`config.mk`:
```
export PLATFORM = asap7
export DESIGN_NAME = vga_timing
export DESIGN_NICKNAME = d
export VERILOG_FILES = /design/src/rtl/vga_pkg.sv /design/src/rtl/vga_axis_counter.sv /design/src/rtl/vga_timing.sv
export SDC_FILE = /design/constraint.sdc
export NUM_CORES = 1
export LEC_CHECK = 0
export BUFFER_PORTS_ARGS = -buffer_cell BUFx4_ASAP7_75t_R
export CAP_MARGIN = 0
export CORE_MARGIN = 3
export CORE_UTILIZATION = 52
export CORNER = TC
export DETAILED_ROUTE_END_ITERATION = 7
export GPL_TIMING_DRIVEN = 0
export PLACE_DENSITY = 0.82
export RECOVER_POWER = 50
export SETUP_SLACK_MARGIN = 5.0
export SLEW_MARGIN = 20
export SYNTH_ARGS = -nofsm -noshare
export SYNTH_HDL_FRONTEND = slang
export SYNTH_SLANG_ARGS = --single-unit
```
`constraint.sdc`:
```
# times in ps, capacitances in fF
create_clock -name clk -period 566 [get_ports clk]
set_input_delay 113.2 -clock clk [delete_from_list [all_inputs] [get_ports clk]]
set_output_delay 113.2 -clock clk [all_outputs]
set_load 5 [all_outputs]
```
`src/rtl/vga_pkg.sv`:
```
// Shared timing definitions for the 800x600 @ 72 Hz video pipeline.
// The background and sprite stages import this package so that they agree
// on the active area and on the coordinate type.
package vga_pkg;

    // Signed pixel coordinate: non-negative inside the active area,
    // negative during blanking.
    typedef logic signed [10:0] coord_t;

    // Default 800x600 @ 72 Hz timing (50 MHz pixel clock).
    localparam int HACTIVE = 800;
    localparam int HFP     = 56;
    localparam int HSYNC   = 120;
    localparam int HBP     = 64;
    localparam int VACTIVE = 600;
    localparam int VFP     = 37;
    localparam int VSYNC   = 6;
    localparam int VBP     = 23;

    localparam int HBLANK  = HFP + HSYNC + HBP;   // 240
    localparam int HTOTAL  = HACTIVE + HBLANK;    // 1040
    localparam int VBLANK  = VFP + VSYNC + VBP;   // 66
    localparam int VTOTAL  = VACTIVE + VBLANK;    // 666

    // Position of a coordinate within one axis period. Blanking is laid out
    // as front porch, sync, back porch, immediately followed by the active area.
    typedef enum logic [1:0] {
        PH_FP     = 2'd0,
        PH_SYNC   = 2'd1,
        PH_BP     = 2'd2,
        PH_ACTIVE = 2'd3
    } phase_t;

    // Classify a coordinate for an axis with the given porch/sync widths.
    function automatic phase_t axis_phase(input coord_t c, input int fp,
                                          input int sync, input int bp);
        int     ci;
        int     first;
        phase_t ph;
        ci    = int'(c);
        first = -(fp + sync + bp);
        if (ci >= 0)
            ph = PH_ACTIVE;
        else if (ci < first + fp)
            ph = PH_FP;
        else if (ci < first + fp + sync)
            ph = PH_SYNC;
        else
            ph = PH_BP;
        return ph;
    endfunction

endpackage

```
`src/rtl/vga_axis_counter.sv`:
```
// One axis of the video timing: a signed coordinate counting
// -(FP+SYNC+BP) .. ACTIVE-1 and wrapping, plus a registered sync level.
// The next-state coordinate and its phase are exported so the parent can
// register its own decodes with zero skew against the coordinate.
module vga_axis_counter
    import vga_pkg::*;
#(
    parameter int ACTIVE   = vga_pkg::HACTIVE,
    parameter int FP       = vga_pkg::HFP,
    parameter int SYNC     = vga_pkg::HSYNC,
    parameter int BP       = vga_pkg::HBP,
    parameter bit SYNC_POL = 1'b1
) (
    input  logic   clk,
    input  logic   rst,
    input  logic   step,
    output coord_t coord,
    output coord_t coord_nxt,
    output phase_t phase_nxt,
    output logic   sync,
    output logic   wrap
);

    localparam int     BLANK = FP + SYNC + BP;
    localparam coord_t FIRST = coord_t'(-BLANK);
    localparam coord_t LAST  = coord_t'(ACTIVE - 1);

    // This step takes the coordinate from the last active position back
    // to the start of blanking; the parent uses it to advance the next axis.
    assign wrap = step && (coord == LAST);

    // Next-state coordinate and its phase; holds when not stepping.
    always_comb begin
        coord_nxt = coord;
        if (step) begin
            if (wrap)
                coord_nxt = FIRST;
            else
                coord_nxt = coord + coord_t'(1);
        end
        phase_nxt = axis_phase(coord_nxt, FP, SYNC, BP);
    end

    // Coordinate and sync registers; sync is decoded from the next state
    // so it describes the same position as the coordinate it sits beside.
    always_ff @(posedge clk) begin
        if (rst) begin
            coord <= FIRST;
            sync  <= !SYNC_POL;
        end else if (step) begin
            coord <= coord_nxt;
            sync  <= (phase_nxt == PH_SYNC) ? SYNC_POL : !SYNC_POL;
        end
    end

endmodule

```
`src/rtl/vga_timing.sv`:
```
// Video timing generator for 800x600 @ 72 Hz (50 MHz pixel clock).
// Produces signed pixel coordinates for the pixel stages plus sync, blank
// and line/frame markers for the DAC/HDMI output. Every output is registered
// and, by default, describes the same pixel as spotX/spotY in that cycle.
// Optional build macro VGA_SYNC_ALIGN_EN: delays hsync, vsync, blank and
// frame_start by one further pixel so they line up with the registered
// colour output of the background stage; spotX/spotY are not delayed.
module vga_timing
    import vga_pkg::*;
#(
    parameter int HACTIVE = vga_pkg::HACTIVE,
    parameter int HFP     = vga_pkg::HFP,
    parameter int HSYNC   = vga_pkg::HSYNC,
    parameter int HBP     = vga_pkg::HBP,
    parameter int VACTIVE = vga_pkg::VACTIVE,
    parameter int VFP     = vga_pkg::VFP,
    parameter int VSYNC   = vga_pkg::VSYNC,
    parameter int VBP     = vga_pkg::VBP,
    parameter bit HS_POL  = 1'b1,
    parameter bit VS_POL  = 1'b1
) (
    input  logic   clk,
    input  logic   rst,
    input  logic   ce,
    output coord_t spotX,
    output coord_t spotY,
    output logic   hsync,
    output logic   vsync,
    output logic   blank,
    output logic   line_start,
    output logic   frame_start
);

    localparam coord_t H_FIRST = coord_t'(-(HFP + HSYNC + HBP));

    coord_t h_nxt;
    coord_t v_nxt;
    phase_t h_ph_nxt;
    phase_t v_ph_nxt;
    logic   h_wrap;
    logic   v_wrap;
    logic   v_step;
    logic   hsync_r;
    logic   vsync_r;
    logic   blank_r;
    logic   line_start_r;
    logic   frame_start_r;

    // The vertical axis advances once per completed line.
    assign v_step = ce & h_wrap;

    vga_axis_counter #(
        .ACTIVE   (HACTIVE),
        .FP       (HFP),
        .SYNC     (HSYNC),
        .BP       (HBP),
        .SYNC_POL (HS_POL)
    ) u_h (
        .clk       (clk),
        .rst       (rst),
        .step      (ce),
        .coord     (spotX),
        .coord_nxt (h_nxt),
        .phase_nxt (h_ph_nxt),
        .sync      (hsync_r),
        .wrap      (h_wrap)
    );

    vga_axis_counter #(
        .ACTIVE   (VACTIVE),
        .FP       (VFP),
        .SYNC     (VSYNC),
        .BP       (VBP),
        .SYNC_POL (VS_POL)
    ) u_v (
        .clk       (clk),
        .rst       (rst),
        .step      (v_step),
        .coord     (spotY),
        .coord_nxt (v_nxt),
        .phase_nxt (v_ph_nxt),
        .sync      (vsync_r),
        .wrap      (v_wrap)
    );

    // Blank and the line/frame markers, decoded from the next-state
    // coordinates; with ce low they hold, so a pulse is never re-issued.
    always_ff @(posedge clk) begin
        if (rst) begin
            blank_r       <= 1'b1;
            line_start_r  <= 1'b0;
            frame_start_r <= 1'b0;
        end else if (ce) begin
            blank_r       <= (h_ph_nxt != PH_ACTIVE) || (v_ph_nxt != PH_ACTIVE);
            line_start_r  <= (h_nxt == H_FIRST);
            frame_start_r <= (h_nxt == '0) && (v_nxt == '0);
        end
    end

    assign line_start = line_start_r;

`ifdef VGA_SYNC_ALIGN_EN
    logic hsync_d;
    logic vsync_d;
    logic blank_d;
    logic frame_start_d;

    // Extra pixel of delay matching the background stage's colour register.
    always_ff @(posedge clk) begin
        if (rst) begin
            hsync_d       <= !HS_POL;
            vsync_d       <= !VS_POL;
            blank_d       <= 1'b1;
            frame_start_d <= 1'b0;
        end else if (ce) begin
            hsync_d       <= hsync_r;
            vsync_d       <= vsync_r;
            blank_d       <= blank_r;
            frame_start_d <= frame_start_r;
        end
    end

    assign hsync       = hsync_d;
    assign vsync       = vsync_d;
    assign blank       = blank_d;
    assign frame_start = frame_start_d;
`else
    assign hsync       = hsync_r;
    assign vsync       = vsync_r;
    assign blank       = blank_r;
    assign frame_start = frame_start_r;
`endif

    // A frame can only end on the last pixel of a line.
    a_vwrap_on_hwrap : assert property (@(posedge clk) disable iff (rst) v_wrap |-> h_wrap);

endmodule

```
# --- Yosys cells after proc, flatten, opt, wreduce, memory -nomap -nowiden ---
# Index checks and enable logic that the tools add are counted.
totals:
  reg_bits: 27
  input_bits: 3
  out_inout_bits: 27
  wordCells: 41
classes:
  n_addsub: 2
  n_lt_le_gt_ge: 6
  eq_ne: 7
  n_mux: 12
  bitwise_logic: 1
  n_reduce_logical: 6
ops:
  columns: ["cell", "n"]
  rows:
  - ["11-bit two-way mux", 4]
  - ["11-bit by 2-bit adder with 11-bit output (second input constant)", 2]
  - ["11-bit equality test (second input constant)", 2]
  - ["11-bit by 1-bit greater-or-equal comparator with 1-bit output (second input constant)", 2]
  - ["11-bit zero test", 2]
  - ["11-bit by 6-bit less-than comparator with 1-bit output (second input constant)", 2]
  - ["2-bit two-way mux", 6]
  - ["11-bit by 9-bit equality test with 1-bit output (second input constant)", 1]
  - ["11-bit by 7-bit less-than comparator with 1-bit output (second input constant)", 1]
  - ["11-bit by 9-bit less-than comparator with 1-bit output (second input constant)", 1]
  - ["2-bit by 1-bit equality test with 1-bit output (second input constant)", 2]
  - ["2-bit inequality test (second input constant)", 2]
  - ["1-bit logical AND", 3]
  - ["1-bit two-way mux", 2]
  - ["1-bit AND", 1]
  - ["1-bit logical OR", 1]

# --- Depth between registers and ports, before layout ---
# Gate-level depths: netlist (run 1).
depth:
  ltp_word: 12
  mapped_depth: 8
  mapped_depth_nobuf: 6

# --- Modules after synthesis ---
# A second synthesis (run 1) with hierarchy kept.
unflattened:
  cells_unflattened: 206
  area_unflattened_um2: 24.465
by_module_without_submodules:
  columns: ["mod", "instances", "cells_each", "area_each_um2", "seq_area_each_um2"]
  rows:
  - ["vga_axis_counter (u_v)", 1, 105, 12.378, 3.499]
  - ["vga_axis_counter (u_h)", 1, 77, 9.331, 3.499]
  - ["vga_timing", 1, 24, 2.756, 0.875]

# --- Worst setup path after synthesis (run 1) ---
# No wires, ideal clock.
synth_timing:
  kind: "input-to-reg"
  startpoint: "input port ce"
  endpoint: "register frame_start_r (netlist: frame_start)"
  setup_time_ps: 18.3
  arrival_ps: 353.0
  t_required_ps: 547.7
  setup_slack_ps: 194.7
  path_stages: 8
  path_buffers: 2
  path_cell_list: "BUFx3 > INVx2 > OR5x1 > BUFx3 > OR4x1 > XNOR2x1 > AND5x1 > OA221x2"
synth_via:
  elab_chain_cells: 7
  word_cells_on_any_way: 10
  cone_classes: "4 x mux; 1 x bitwise; 5 x reduce/logical"
synth_lines:
  columns: ["element", "line", "rtl"]
  rows:
  - ["from (decl)", "vga_timing.sv:24", "input logic ce,"]
  - ["1-bit logical AND", "vga_axis_counter.sv:30", "assign wrap = step && (coord == LAST);"]
  - ["1-bit AND", "vga_timing.sv:50", "assign v_step = ce & h_wrap;"]
  - ["1-bit logical AND", "vga_axis_counter.sv:30", null]
  - ["11-bit two-way mux", "vga_axis_counter.sv:36", "if (wrap)"]
  - ["11-bit two-way mux", "vga_axis_counter.sv:35", "if (step) begin"]
  - ["11-bit zero test", "vga_timing.sv:96", "frame_start_r <= (h_nxt == '0) && (v_nxt == '0);"]
  - ["1-bit logical AND", "vga_timing.sv:96", null]
  - ["to (signal assigned)", "vga_timing.sv:96", null]
  - ["to (decl)", "vga_timing.sv:47", "logic frame_start_r;"]
# Several ways; a longest one is shown, not always the timed one.
# A chain may end at the register's enable or synchronous reset.

# --- Worst setup path after layout (run 1) ---
# Same ends and word-level chain as after synthesis.

==> results of run 1 <==
==> synth_stat cells (all sizes together) <==
master / instances / area (sq um)
AO31: 1 / 0.2333
OA221: 2 / 0.4666
AOI21: 2 / 0.2333
NOR3: 2 / 0.3208
BUF: 11 / 0.9185
OR2: 5 / 0.4374
AO21: 15 / 1.312
AND4: 5 / 0.5103
AND3: 12 / 1.050
OR4: 12 / 1.225
XNOR2: 7 / 1.137
NAND2: 11 / 0.9623
INV: 33 / 1.458
AOI211: 1 / 0.1750
OA211: 3 / 0.3499
OAI21: 6 / 0.6998
OA21: 9 / 0.9185
AND5: 3 / 0.3499
DFFHQN: 27 / 7.873
NOR2: 7 / 0.6124
OR5: 6 / 0.6998
AND2: 8 / 0.6998
OA31: 2 / 0.4374
AO211: 1 / 0.2333
OR3: 17 / 1.502
==> cells in the final DEF (no fill, tap or decap), types with 7 or more instances in the layout <==
| cell | instances |
|---|---|
| AND2x2 | 8 |
| AND3x1 | 12 |
| AO21x1 | 15 |
| BUFx2 | 12 |
| BUFx4 | 28 |
| DFFHQNx1 | 27 |
| INVx1 | 33 |
| NAND2x1 | 11 |
| NOR2x1 | 7 |
| OA21x2 | 9 |
| OR3x1 | 16 |
| OR4x1 | 12 |
==> stage by stage <==
stage | hold slack (ps) | utilization, %
finish | 67.34 | 66.27
detailed placement | 67.77 | 65.42
global route | 70.70 | 66.27
floorplan | 65.51 | -
CTS | 67.82 | 66.37
global placement | 67.16 | 65.42
==> how the worst max path moves through the flow <==
stage,startpoint,endpoint,slack (ps),cells after the start
after global routing,ce,frame_start,198,8
after CTS,u_v.coord[1],frame_start,227,6
after detailed placement,ce,frame_start,172,8
final,ce,frame_start,205,8
after floorplan,ce,frame_start,195,8
after global placement,ce,frame_start,174,8
==> state kept, by name (all words and copies together), names as in the netlist <==
signal / count
u_v.coord: 11
blank: 1
frame_start: 1
u_h.coord: 11
u_v.sync: 1
line_start: 1
u_h.sync: 1
==> report_power, final <==
part | total (mW) | switching, mW | internal, mW
sequential | 0.0569 | 0.000561 | 0.0563
combinational | 0.00530 | 0.00326 | 0.00202
clock | 0.0309 | 0.0179 | 0.0129
==> kinds of logic (layout without fill, tap and decap cells) <==
| group | count (synthesis) | in the layout | synth area share [%] |
|---|---|---|---|
| AO/OA/AOI/OAI | 42 | 42 | 20.39 |
| AND/OR/NAND/NOR | 88 | 88 | 33.73 |
| buffers and inverters | 44 | 76 | 9.577 |
| XOR/XNOR | 7 | 7 | 4.583 |
| flip-flops | 27 | 27 | 31.73 |
==> layer usage <==
metal  routed length (um)  global-route usage [%]
M2                    200                   9.179
M3                    266                   7.755
M4                     82                   1.913
M5                     16                   1.021
M6                      0                       0
M7                      0                       0
==> area by class of cell <==
type	instances	area (sq um)	share of cell area, %
Clock buffer	4	0.4228	1.436
Buffer	11	0.8894	3.020
Timing Repair Buffer	28	2.858	9.703
Tap cell	48	1.400	4.752
Multi-Input combinational cell	137	14.57	49.46
Sequential cell	27	7.873	26.73
Inverter	33	1.443	4.901
==> critical path, stage by stage <==
cell and delay (ps):
BUFx2 28, INVx1 31, OR5x1 45, BUFx2 34, OR4x1 52, XNOR2x1 25
AND5x1 48, OA221x2 24
==> out/results.ini, run 1 <==
[sta]
finalClockSkew_ps = 4.674
maxSlewViolCount = 0
period_needed_ps = 361.1
grt_setup_unrepaired = no
fin_tns_setup_ps = 0
fmax_ghz = 2.769
layout_setup_ws_ps = 204.9
fin_crit_sh_pct = 63.80
worstMarginPinSlew_ps = 75.53
setup_viol = 0
slew_headroom_pct = 76.40
finalHoldViolations = 0

[floorplan]
rows = 24
start_util_pct = 55.84
die-height_um = 12.91
io_pins = 30
dieArea_sq_um = 166.6
die_x_um = 12.91
core_area_sq_um = 44.44

[worst_hold_path]
min_from = u_h.sync
min_to = u_h.sync
hold_path_class = flop to flop
worstHoldPathCells = 2

[placement]
gp_congestion = 0.5092
post-dp-hpwl_um = 439.8
dp_slack_ps = 171.9
place_inst = 284
postPlaceCellArea_sq_um = 29.07
numPortBuffers = 28

[power]
worst_ir_drop_vdd_v = 0.0008970
p_per_area_nw_per_um2 = 3160
total_power_mw = 0.09306
cellLeakagePower_nw = 31.57

[cells_and_area]
design_area_sq_um = 29.45
num-fill-cells = 257
layout-drive-gt1-share_pct = 33.75
final_cell_count_no_fill = 288
syn2layout_area_growth_pct = 18.68
fin_nets = 244
antennaDiodeCount = 0

[drt]
via_per_inst = 6.878
first_pass_iters = 2
wire_per_inst_um = 1.962
drt_first_iter_violations = 35
vias = 1981
wl_um = 565
ant_nets = 0
drcViolationCount = 0

[yosys]
syn_nets = 211
ys_seq_area_share_pct = 31.73
synth.avg_cell_area_sq_um = 0.1193
synthCells = 208
synth.distinct_cells = 30
synthesis.area_sq_um = 24.82
ys_ff_latch = 27
yosysWarningCount = 1

[worst_setup_path]
worstPathMaxFanout = 10
r2r-start = u_v.coord[1]
path_class = input pin to flop
r2r-end = frame_start
rr_worst_depth = 6
start_kind = input pin
cp.arrival_ps = 404
r2r_slack_ps = 222
required_ps = 609
crit_path_end_kind = flop

[clock_network]
cts_buffer_depth = 2
clk_latency_ps = 54
cts_resized = 0
cts_hold_buffers = 0
cts_tree = built
h-tree-depth = 1
cts_setup_buffers = 0
numCtsBuffers = 3
cts.sinks = 27
cts-root-buf = BUFx2
clkSlewWorstSetupHoldPaths_ps = 47

[global_routing]
overflow = 0
grt_usage_pct = 4.097
grt_pass1_vias = 1778
grt_start_max_net_pins = 16
grt_pass1_wl_um = 897

[run_status]
status = finished clean

[flow_run]
drv_cap = 0

No activity file was read; power rests on OpenSTA's default activity.
==> inputs of run 2 (changes only) <==
--- a/config.mk
+++ b/config.mk
@@ -5,6 +5,7 @@
 export SDC_FILE = /design/constraint.sdc
 export NUM_CORES = 1
 export LEC_CHECK = 0
+export ABC_AREA = 1
 export BUFFER_PORTS_ARGS = -buffer_cell BUFx4_ASAP7_75t_R
 export CAP_MARGIN = 0
 export CORE_MARGIN = 3
@@ -12,7 +13,7 @@
 export CORNER = TC
 export DETAILED_ROUTE_END_ITERATION = 7
 export GPL_TIMING_DRIVEN = 0
-export PLACE_DENSITY = 0.82
+export PLACE_DENSITY = 0.81
 export RECOVER_POWER = 50
 export SETUP_SLACK_MARGIN = 5.0
 export SLEW_MARGIN = 20
==> constraint.sdc (replaced) <==
# times in ps, capacitances in fF
create_clock -name clk -period 341 [get_ports clk]
set_input_delay 68.2 -clock clk [delete_from_list [all_inputs] [get_ports clk]]
set_output_delay 68.2 -clock clk [all_outputs]
set_load 5 [all_outputs]
==> run 2 against run 1 <==
Net effect: cell area up 21%; synthesized cell count is 20% higher; wire length did not move; clock skew rose by 2.0 ps; die area rose by 11%; sequential power rose by 66%; combinational power increased by 140%; area after synthesis increased by 21%.
==> out/results.ini, run 2 <==
[yosys]
synth_fa_ha_area_share_pct = 0  ; unchanged
synth_xor_area_share_pct = 3.252  ; was 4.583%
synth_compound_area_share_pct = 11.89  ; was 20.39%
synth.distinct_cells = 26  ; was 30
synthSimpleGateAreaFrac_pct = 47.72  ; was 33.73%
synth_common_cells = INVx1 (40), NAND2x1 (40), NOR2x1 (36)  ; was INVx1 (32), DFFHQNx1 (27), OR3x1 (16)
ys_seq_area_share_pct = 26.21  ; was 31.73%
synthTopCellsByArea = DFFHQNx1 (26%), NAND2x1 (12%), NOR2x1 (10%)  ; was DFFHQNx1 (32%), INVx1 (5.6%), OR3x1 (5.6%)
synthCells = 249  ; was 208
yosysWarningCount = 1  ; unchanged
synth-main-ff-cell = DFFHQNx1  ; unchanged
yosys.area.top_type = DFFHQNx1  ; unchanged
ys_ff_latch = 27  ; unchanged
synth_top_area_share_pct = 26.21  ; was 31.73%
syn_nets = 252  ; was 211
ys_async_sr_fraction_pct = 0  ; unchanged
synth_comb_area_leader = simple AND/OR/NAND/NOR gates  ; unchanged
synth.avg_cell_area_sq_um = 0.1206  ; was 0.1193 sq um
synthesis.area_sq_um = 30.04  ; was 24.82 sq um

[cells_and_area]
antennaDiodeCount = 0  ; unchanged
layout-drive-gt1-share_pct = 31.01  ; was 33.75%
top_regs = u_h.coord (11), u_v.coord (11)  ; unchanged
fin_nets = 291  ; was 244
layout_common_cells = INVx1 (43), NAND2x1 (40), NOR2x1 (36)  ; was INVx1 (33), BUFx4 (28), DFFHQNx1 (27)
layout_commonest_cell = INVx1  ; unchanged
design_area_sq_um = 35.68  ; was 29.45 sq um
syn2layout_area_growth_pct = 18.79  ; was 18.68%

[worst_setup_path]
crit_path_end_kind = flop  ; unchanged
worstPathMaxFanout = 10  ; unchanged
cp.arrival_ps = 363  ; was 404 ps
required_ps = 379  ; was 609 ps
start_kind = flop  ; was input pin
path_class = flop to flop  ; was input pin to flop

[sta]
timing.hold.ws_ps = 17.33  ; was 67.34 ps
grt_setup_unrepaired = yes  ; was no
finalClockSkew_ps = 6.711  ; was 4.674 ps
fin_crit_sh_pct = 95.09
slew_headroom_pct = 79.39  ; was 76.40%
fin_tns_setup_ps = 0  ; unchanged
worstMarginPinSlew_ps = 65.95  ; was 75.53 ps
setup_viol = 0  ; unchanged
period_needed_ps = 324.2
finalHoldViolations = 0  ; unchanged
maxSlewViolCount = 0  ; unchanged
fmax_ghz = 3.084

[floorplan]
rows = 27  ; was 24
die_x_um = 13.60  ; was 12.91 um
dieArea_sq_um = 184.9  ; was 166.6 sq um
start_util_pct = 54.50  ; was 55.84%
io_pins = 30  ; unchanged
die-height_um = 13.60  ; was 12.91 um
core_area_sq_um = 55.11  ; was 44.44 sq um

[clock_network]
clk_latency_ps = 55  ; was 54 ps
cts_buffer_depth = 2  ; unchanged
cts.sinks = 27  ; unchanged
numCtsBuffers = 3  ; unchanged
cts-root-buf = BUFx2  ; unchanged
cts_tree = built  ; unchanged
h-tree-depth = 1  ; unchanged
cts_hold_buffers = 0  ; unchanged
clkSlewWorstSetupHoldPaths_ps = 53  ; was 47 ps

[power]
p_per_area_nw_per_um2 = 4962  ; was 3160 nW/um^2
cellLeakagePower_nw = 37.84  ; was 31.57 nW
total_power_mw = 0.1770  ; was 0.09306 mW
worst_ir_drop_vdd_v = 0.002124  ; was 0.0008970 V

[placement]
numPortBuffers = 28  ; unchanged
post-dp-hpwl_um = 475.9  ; was 439.8 um
postPlaceCellArea_sq_um = 34.47  ; was 29.07 sq um
gp_congestion = 0.5311  ; was 0.5092

[global_routing]
overflow = 0  ; unchanged
grt_start_max_net_pins = 17  ; was 16
grt_usage_pct = 3.844  ; was 4.097%
grt_pass1_vias = 1935  ; was 1778
grt_pass1_wl_um = 919  ; was 897 um

[drt]
vias = 1966  ; was 1981
drcViolationCount = 0  ; unchanged
wl_um = 565  ; unchanged
ant_nets = 0  ; unchanged
via_per_inst = 5.765  ; was 6.878
wire_per_inst_um = 1.657  ; was 1.962 um
drt_first_iter_violations = 13  ; was 35
first_pass_iters = 3  ; was 2

[flow_run]
drv_cap = 0  ; unchanged

[worst_hold_path]
hold_path_class = input pin to flop  ; was flop to flop

[run_status]
status = finished clean  ; unchanged

## run 2: cell count changes in the layout (fill, tap and decap cells not counted), moves of 8 or more
cell,delta
NOR2x1,+29
OA21x2,-8
AND3x1,-8
AOI21x1,+9
NAND2x2,+10
AO21x1,-8
OR3x1,-14
NAND2x1,+29
OR4x1,-12
INVx1,+10
NAND3x1,+12
## run 2: power by group
group | total, mW | internal [mW] | switching [mW]
Clock | 0.0697 | 0.0382 | 0.0315
Sequential | 0.0946 | 0.0936 | 0.000985
Combinational | 0.0128 | 0.00485 | 0.00788
## run 2: kinds of logic (layout without fill, tap and decap cells)
kind of cell,Yosys count,in the layout
XOR/XNOR,6,6
buffers and inverters,53,91
AND/OR/NAND/NOR,131,131
flip-flops,27,27
AO/OA/AOI/OAI,32,32
## run 2: layer usage
layer	GRT usage, %	wire [um]
M2	8.033	225
M3	8.136	280
M4	1.566	42
M5	0.7075	17
M6	0	0
M7	0	0
## run 2: worst paths after layout
| path | from | slack (ps) | to | depth (start not counted) |
|---|---|---|---|---|
| max reg2reg | u_h.coord[7] | 17 | u_v.sync | 12 |
| max | u_h.coord[7] | 17 | u_v.sync | 12 |
| min | ce | 17 | u_h.sync | 2 |
| min reg2reg | u_h.sync | 64 | u_h.sync | 2 |
## run 2: layout make-up
type | count | area (sq um)
Buffer | 5 | 0.9331
Tap cell | 54 | 1.575
Multi-Input combinational cell | 169 | 18.88
Inverter | 48 | 2.304
Sequential cell | 27 | 7.902
Fill cell | 323 | 19.44
Clock buffer | 4 | 0.6561
Timing Repair Buffer | 34 | 3.426
## run 2: repair_timing
item	4_1_cts	5_1_grt
setup buffers	0	6
endpoints found under the setup margin	0	2
gates resized for setup	0	2
## run 2: through the flow
step                cells  setup WS, ps  utilization [%]
global placement      331         18.04            62.54
finish                341         16.76            64.74
CTS                   335         13.59            63.73
floorplan             249         34.22                -
global route          341         4.474            64.74
detailed placement    331         15.05            62.54
## run 2: worst max-delay path, cell delays in order (launching register included)
cell,delay (ps)
DFFHQNx2,82
NAND2x2,23
NOR2x1,20
NAND2x2,18
NOR2x2,23
BUFx12f,26
NAND3x2,26
NAND2x2,12
NOR2x1,18
NAND2x1,14
NOR2x1,14
NAND3x1,13
AOI21x1,13
==> inputs of run 3 (changes only) <==
--- a/config.mk
+++ b/config.mk
@@ -8,6 +8,7 @@
 export ABC_AREA = 1
 export BUFFER_PORTS_ARGS = -buffer_cell BUFx4_ASAP7_75t_R
 export CAP_MARGIN = 0
+export CORE_ASPECT_RATIO = 0.75
 export CORE_MARGIN = 3
 export CORE_UTILIZATION = 52
 export CORNER = TC
==> run 3 against run 2 <==
Net effect: fmax increased by 0.47%; cell area decreased by 0.90%; setup slack improved by 1.5 ps; core utilization increased by 0.35 points; total power decreased by 17%; critical path depth unchanged; die area increased by 0.51%; clock skew decreased by 1.9 ps.
==> out/results.ini, run 3 (synthesis gave the netlist of run 2 again) <==
[flow_run]
drv_cap = 0  ; unchanged

[placement]
dp_slack_ps = 14.21  ; was 15.05 ps
post-dp-hpwl_um = 489.5  ; was 475.9 um
gp_congestion = 0.5442  ; was 0.5311
numPortBuffers = 28  ; unchanged

[drt]
vias = 1961  ; was 1966
drcViolationCount = 0  ; unchanged
wl_um = 574  ; was 565 um
via_per_inst = 5.819  ; was 5.765
first_pass_iters = 6  ; was 3
wire_per_inst_um = 1.703  ; was 1.657 um
drt_first_iter_violations = 41  ; was 13
ant_nets = 0  ; unchanged

[global_routing]
overflow = 0  ; unchanged
grt_util_m3_pct = 6.735  ; was 8.136%
grt_start_max_net_pins = 15  ; was 17
busiest_layer = M2  ; was M3
grt_pass1_vias = 1739  ; was 1935
m4_usage_pct = 2.164  ; was 1.566%
grt_use_m2_pct = 9.202  ; was 8.033%
grt_pass1_wl_um = 911  ; was 919 um
grt_usage_pct = 3.836  ; was 3.844%

[worst_setup_path]
crit_path_end_kind = flop  ; unchanged
path_class = flop to flop  ; unchanged
r2r-start = u_h.coord[7]  ; unchanged
required_ps = 382  ; was 379 ps
rr_worst_depth = 12  ; unchanged
cp.arrival_ps = 364  ; was 363 ps
r2r_slack_ps = 18  ; was 17 ps
worstPathMaxFanout = 10  ; unchanged
start_kind = flop  ; unchanged
r2r-end = frame_start  ; was u_v.sync

[cells_and_area]
antennaDiodeCount = 0  ; unchanged
fin_nets = 295  ; was 291
top_regs = u_h.coord (11), u_v.coord (11)  ; unchanged
layout_commonest_cell = INVx1  ; unchanged
syn2layout_area_growth_pct = 17.72  ; was 18.79%
layout_common_cells = INVx1 (42), NAND2x1 (40), NOR2x1 (36)  ; was INVx1 (43), NAND2x1 (40), NOR2x1 (36)
layout-drive-gt1-share_pct = 31.96  ; was 31.01%

[power]
cellLeakagePower_nw = 37.76  ; was 37.84 nW
seqPwrFrac_pct = 64.0  ; was 53.4%
sw_frac_of_total_pct = 25.22  ; was 22.77%
p_switching_mw = 0.03724  ; was 0.04032 mW
p_clk_share_pct = 27.4  ; was 39.3%
p_int_mw = 0.1104  ; was 0.1367 mW
worst_ir_drop_vdd_v = 0.002167  ; was 0.002124 V
comb_power_share_pct = 8.7  ; was 7.2%
p_per_area_nw_per_um2 = 4175  ; was 4962 nW/um^2

[sta]
finalHoldViolations = 0  ; unchanged
setup_viol = 0  ; unchanged
fin_tns_setup_ps = 0  ; unchanged
worstMarginPinSlew_ps = 63.89  ; was 65.95 ps
layout_setup_ws_ps = 18.29  ; was 16.76 ps
period_needed_ps = 322.7  ; was 324.2 ps
grt_setup_unrepaired = no  ; was yes
fin_crit_sh_pct = 94.64  ; was 95.09%
fmax_ghz = 3.099  ; was 3.084 GHz
maxSlewViolCount = 0  ; unchanged
slew_headroom_pct = 80.03  ; was 79.39%
finalClockSkew_ps = 4.858  ; was 6.711 ps
timing.hold.ws_ps = 19.40  ; was 17.33 ps

[worst_hold_path]
worstHoldPathCells = 2  ; unchanged
hold_path_class = input pin to flop  ; unchanged
min_from = ce  ; unchanged
min_to = u_h.sync  ; unchanged

[clock_network]
clk_latency_ps = 52  ; was 55 ps
clkSlewWorstSetupHoldPaths_ps = 45  ; was 53 ps
numCtsBuffers = 3  ; unchanged
cts_tree = built  ; unchanged
cts_hold_buffers = 0  ; unchanged
cts.sinks = 27  ; unchanged
h-tree-depth = 1  ; unchanged
cts_buffer_depth = 2  ; unchanged
cts-root-buf = BUFx2  ; unchanged

[floorplan]
dieArea_sq_um = 185.9  ; was 184.9 sq um
die_x_um = 14.78  ; was 13.60 um
die-height_um = 12.58  ; was 13.60 um
rows = 23  ; was 27
start_util_pct = 55.29  ; was 54.50%
io_pins = 30  ; unchanged
core_area_sq_um = 54.33  ; was 55.11 sq um

[run_status]
status = finished clean  ; unchanged

==> run 3: changes by cell type in the layout (fill, tap and decap cells not counted) <==
cell	before	now
BUFx6f	1	0
DFFHQNx2	2	1
INVx2	4	5
DFFHQNx1	25	26
BUFx3	4	8
BUFx24	1	0
BUFx2	6	8
INVx1	43	42
==> run 3: layout make-up <==
| class | count | area (sq um) |
|---|---|---|
| Tap cell | 46 | 1.341 |
| Buffer | 5 | 0.9331 |
| Sequential cell | 27 | 7.888 |
| Timing Repair Buffer | 38 | 3.703 |
| Multi-Input combinational cell | 169 | 18.88 |
| Fill cell | 290 | 18.97 |
| Inverter | 48 | 2.318 |
| Clock buffer | 4 | 0.2916 |
==> run 3: timing repair <==
item                                    in CTS  in global routing
gates resized for setup                      0                  1
setup buffers                                0                 10
endpoints found under the setup margin       0                  2
==> run 3: power by group through the flow <==
| stage | Clock [mW] | Combinational (mW) | Sequential (mW) |
|---|---|---|---|
| detailed placement | 0 | 0.0123 | 0.0989 |
| floorplan | 0 | 0.00934 | 0.0988 |
| finish | 0.0404 | 0.0128 | 0.0944 |
| CTS | 0.0413 | 0.0123 | 0.0946 |
| global route | 0.0432 | 0.0134 | 0.0945 |
| global placement | 0 | 0.0123 | 0.0989 |
==> run 3: per-stage QoR <==
step	utilization (%)	power (mW)	area (sq um)	std cells
detailed placement	63.02	0.1112	34.23	323
CTS	63.55	0.1482	34.53	327
floorplan	-	0.1082	30.03	249
finish	65.08	0.1476	35.36	337
global placement	63.02	0.1112	34.23	323
global route	65.08	0.1511	35.36	337
==> run 3: worst max path at each step <==
| stage | from | end | cells after the start |
|---|---|---|---|
| 5_1_grt | u_h.coord[0] | frame_start | 13 |
| 3_3_place_gp | u_h.coord[7] | frame_start | 12 |
| 6_report | u_h.coord[7] | frame_start | 12 |
| 3_5_place_dp | u_h.coord[0] | frame_start | 13 |
| 2_1_floorplan | ce | frame_start | 15 |
| 4_1_cts | u_h.coord[0] | frame_start | 13 |
==> run 3: critical path: stages (launching register included) <==
cell	delay, ps
DFFHQNx2	79
NAND2x2	24
NOR2x1	20
NAND2x2	18
NOR2x2	22
BUFx12f	27
XOR2x2	44
NAND3x2	15
INVx2	11
NAND2x1	11
NOR2x1	12
NAND2x1	11
AOI21x1	12
==> run 3: routing by layer <==
metal	up-vias	wire [um]	share of wire, %
M1	832	-	-
M7	-	0	0
M3	93	249	43
M2	1013	248	43
M6	0	0	0
M4	23	61	11
M5	0	13	2.3
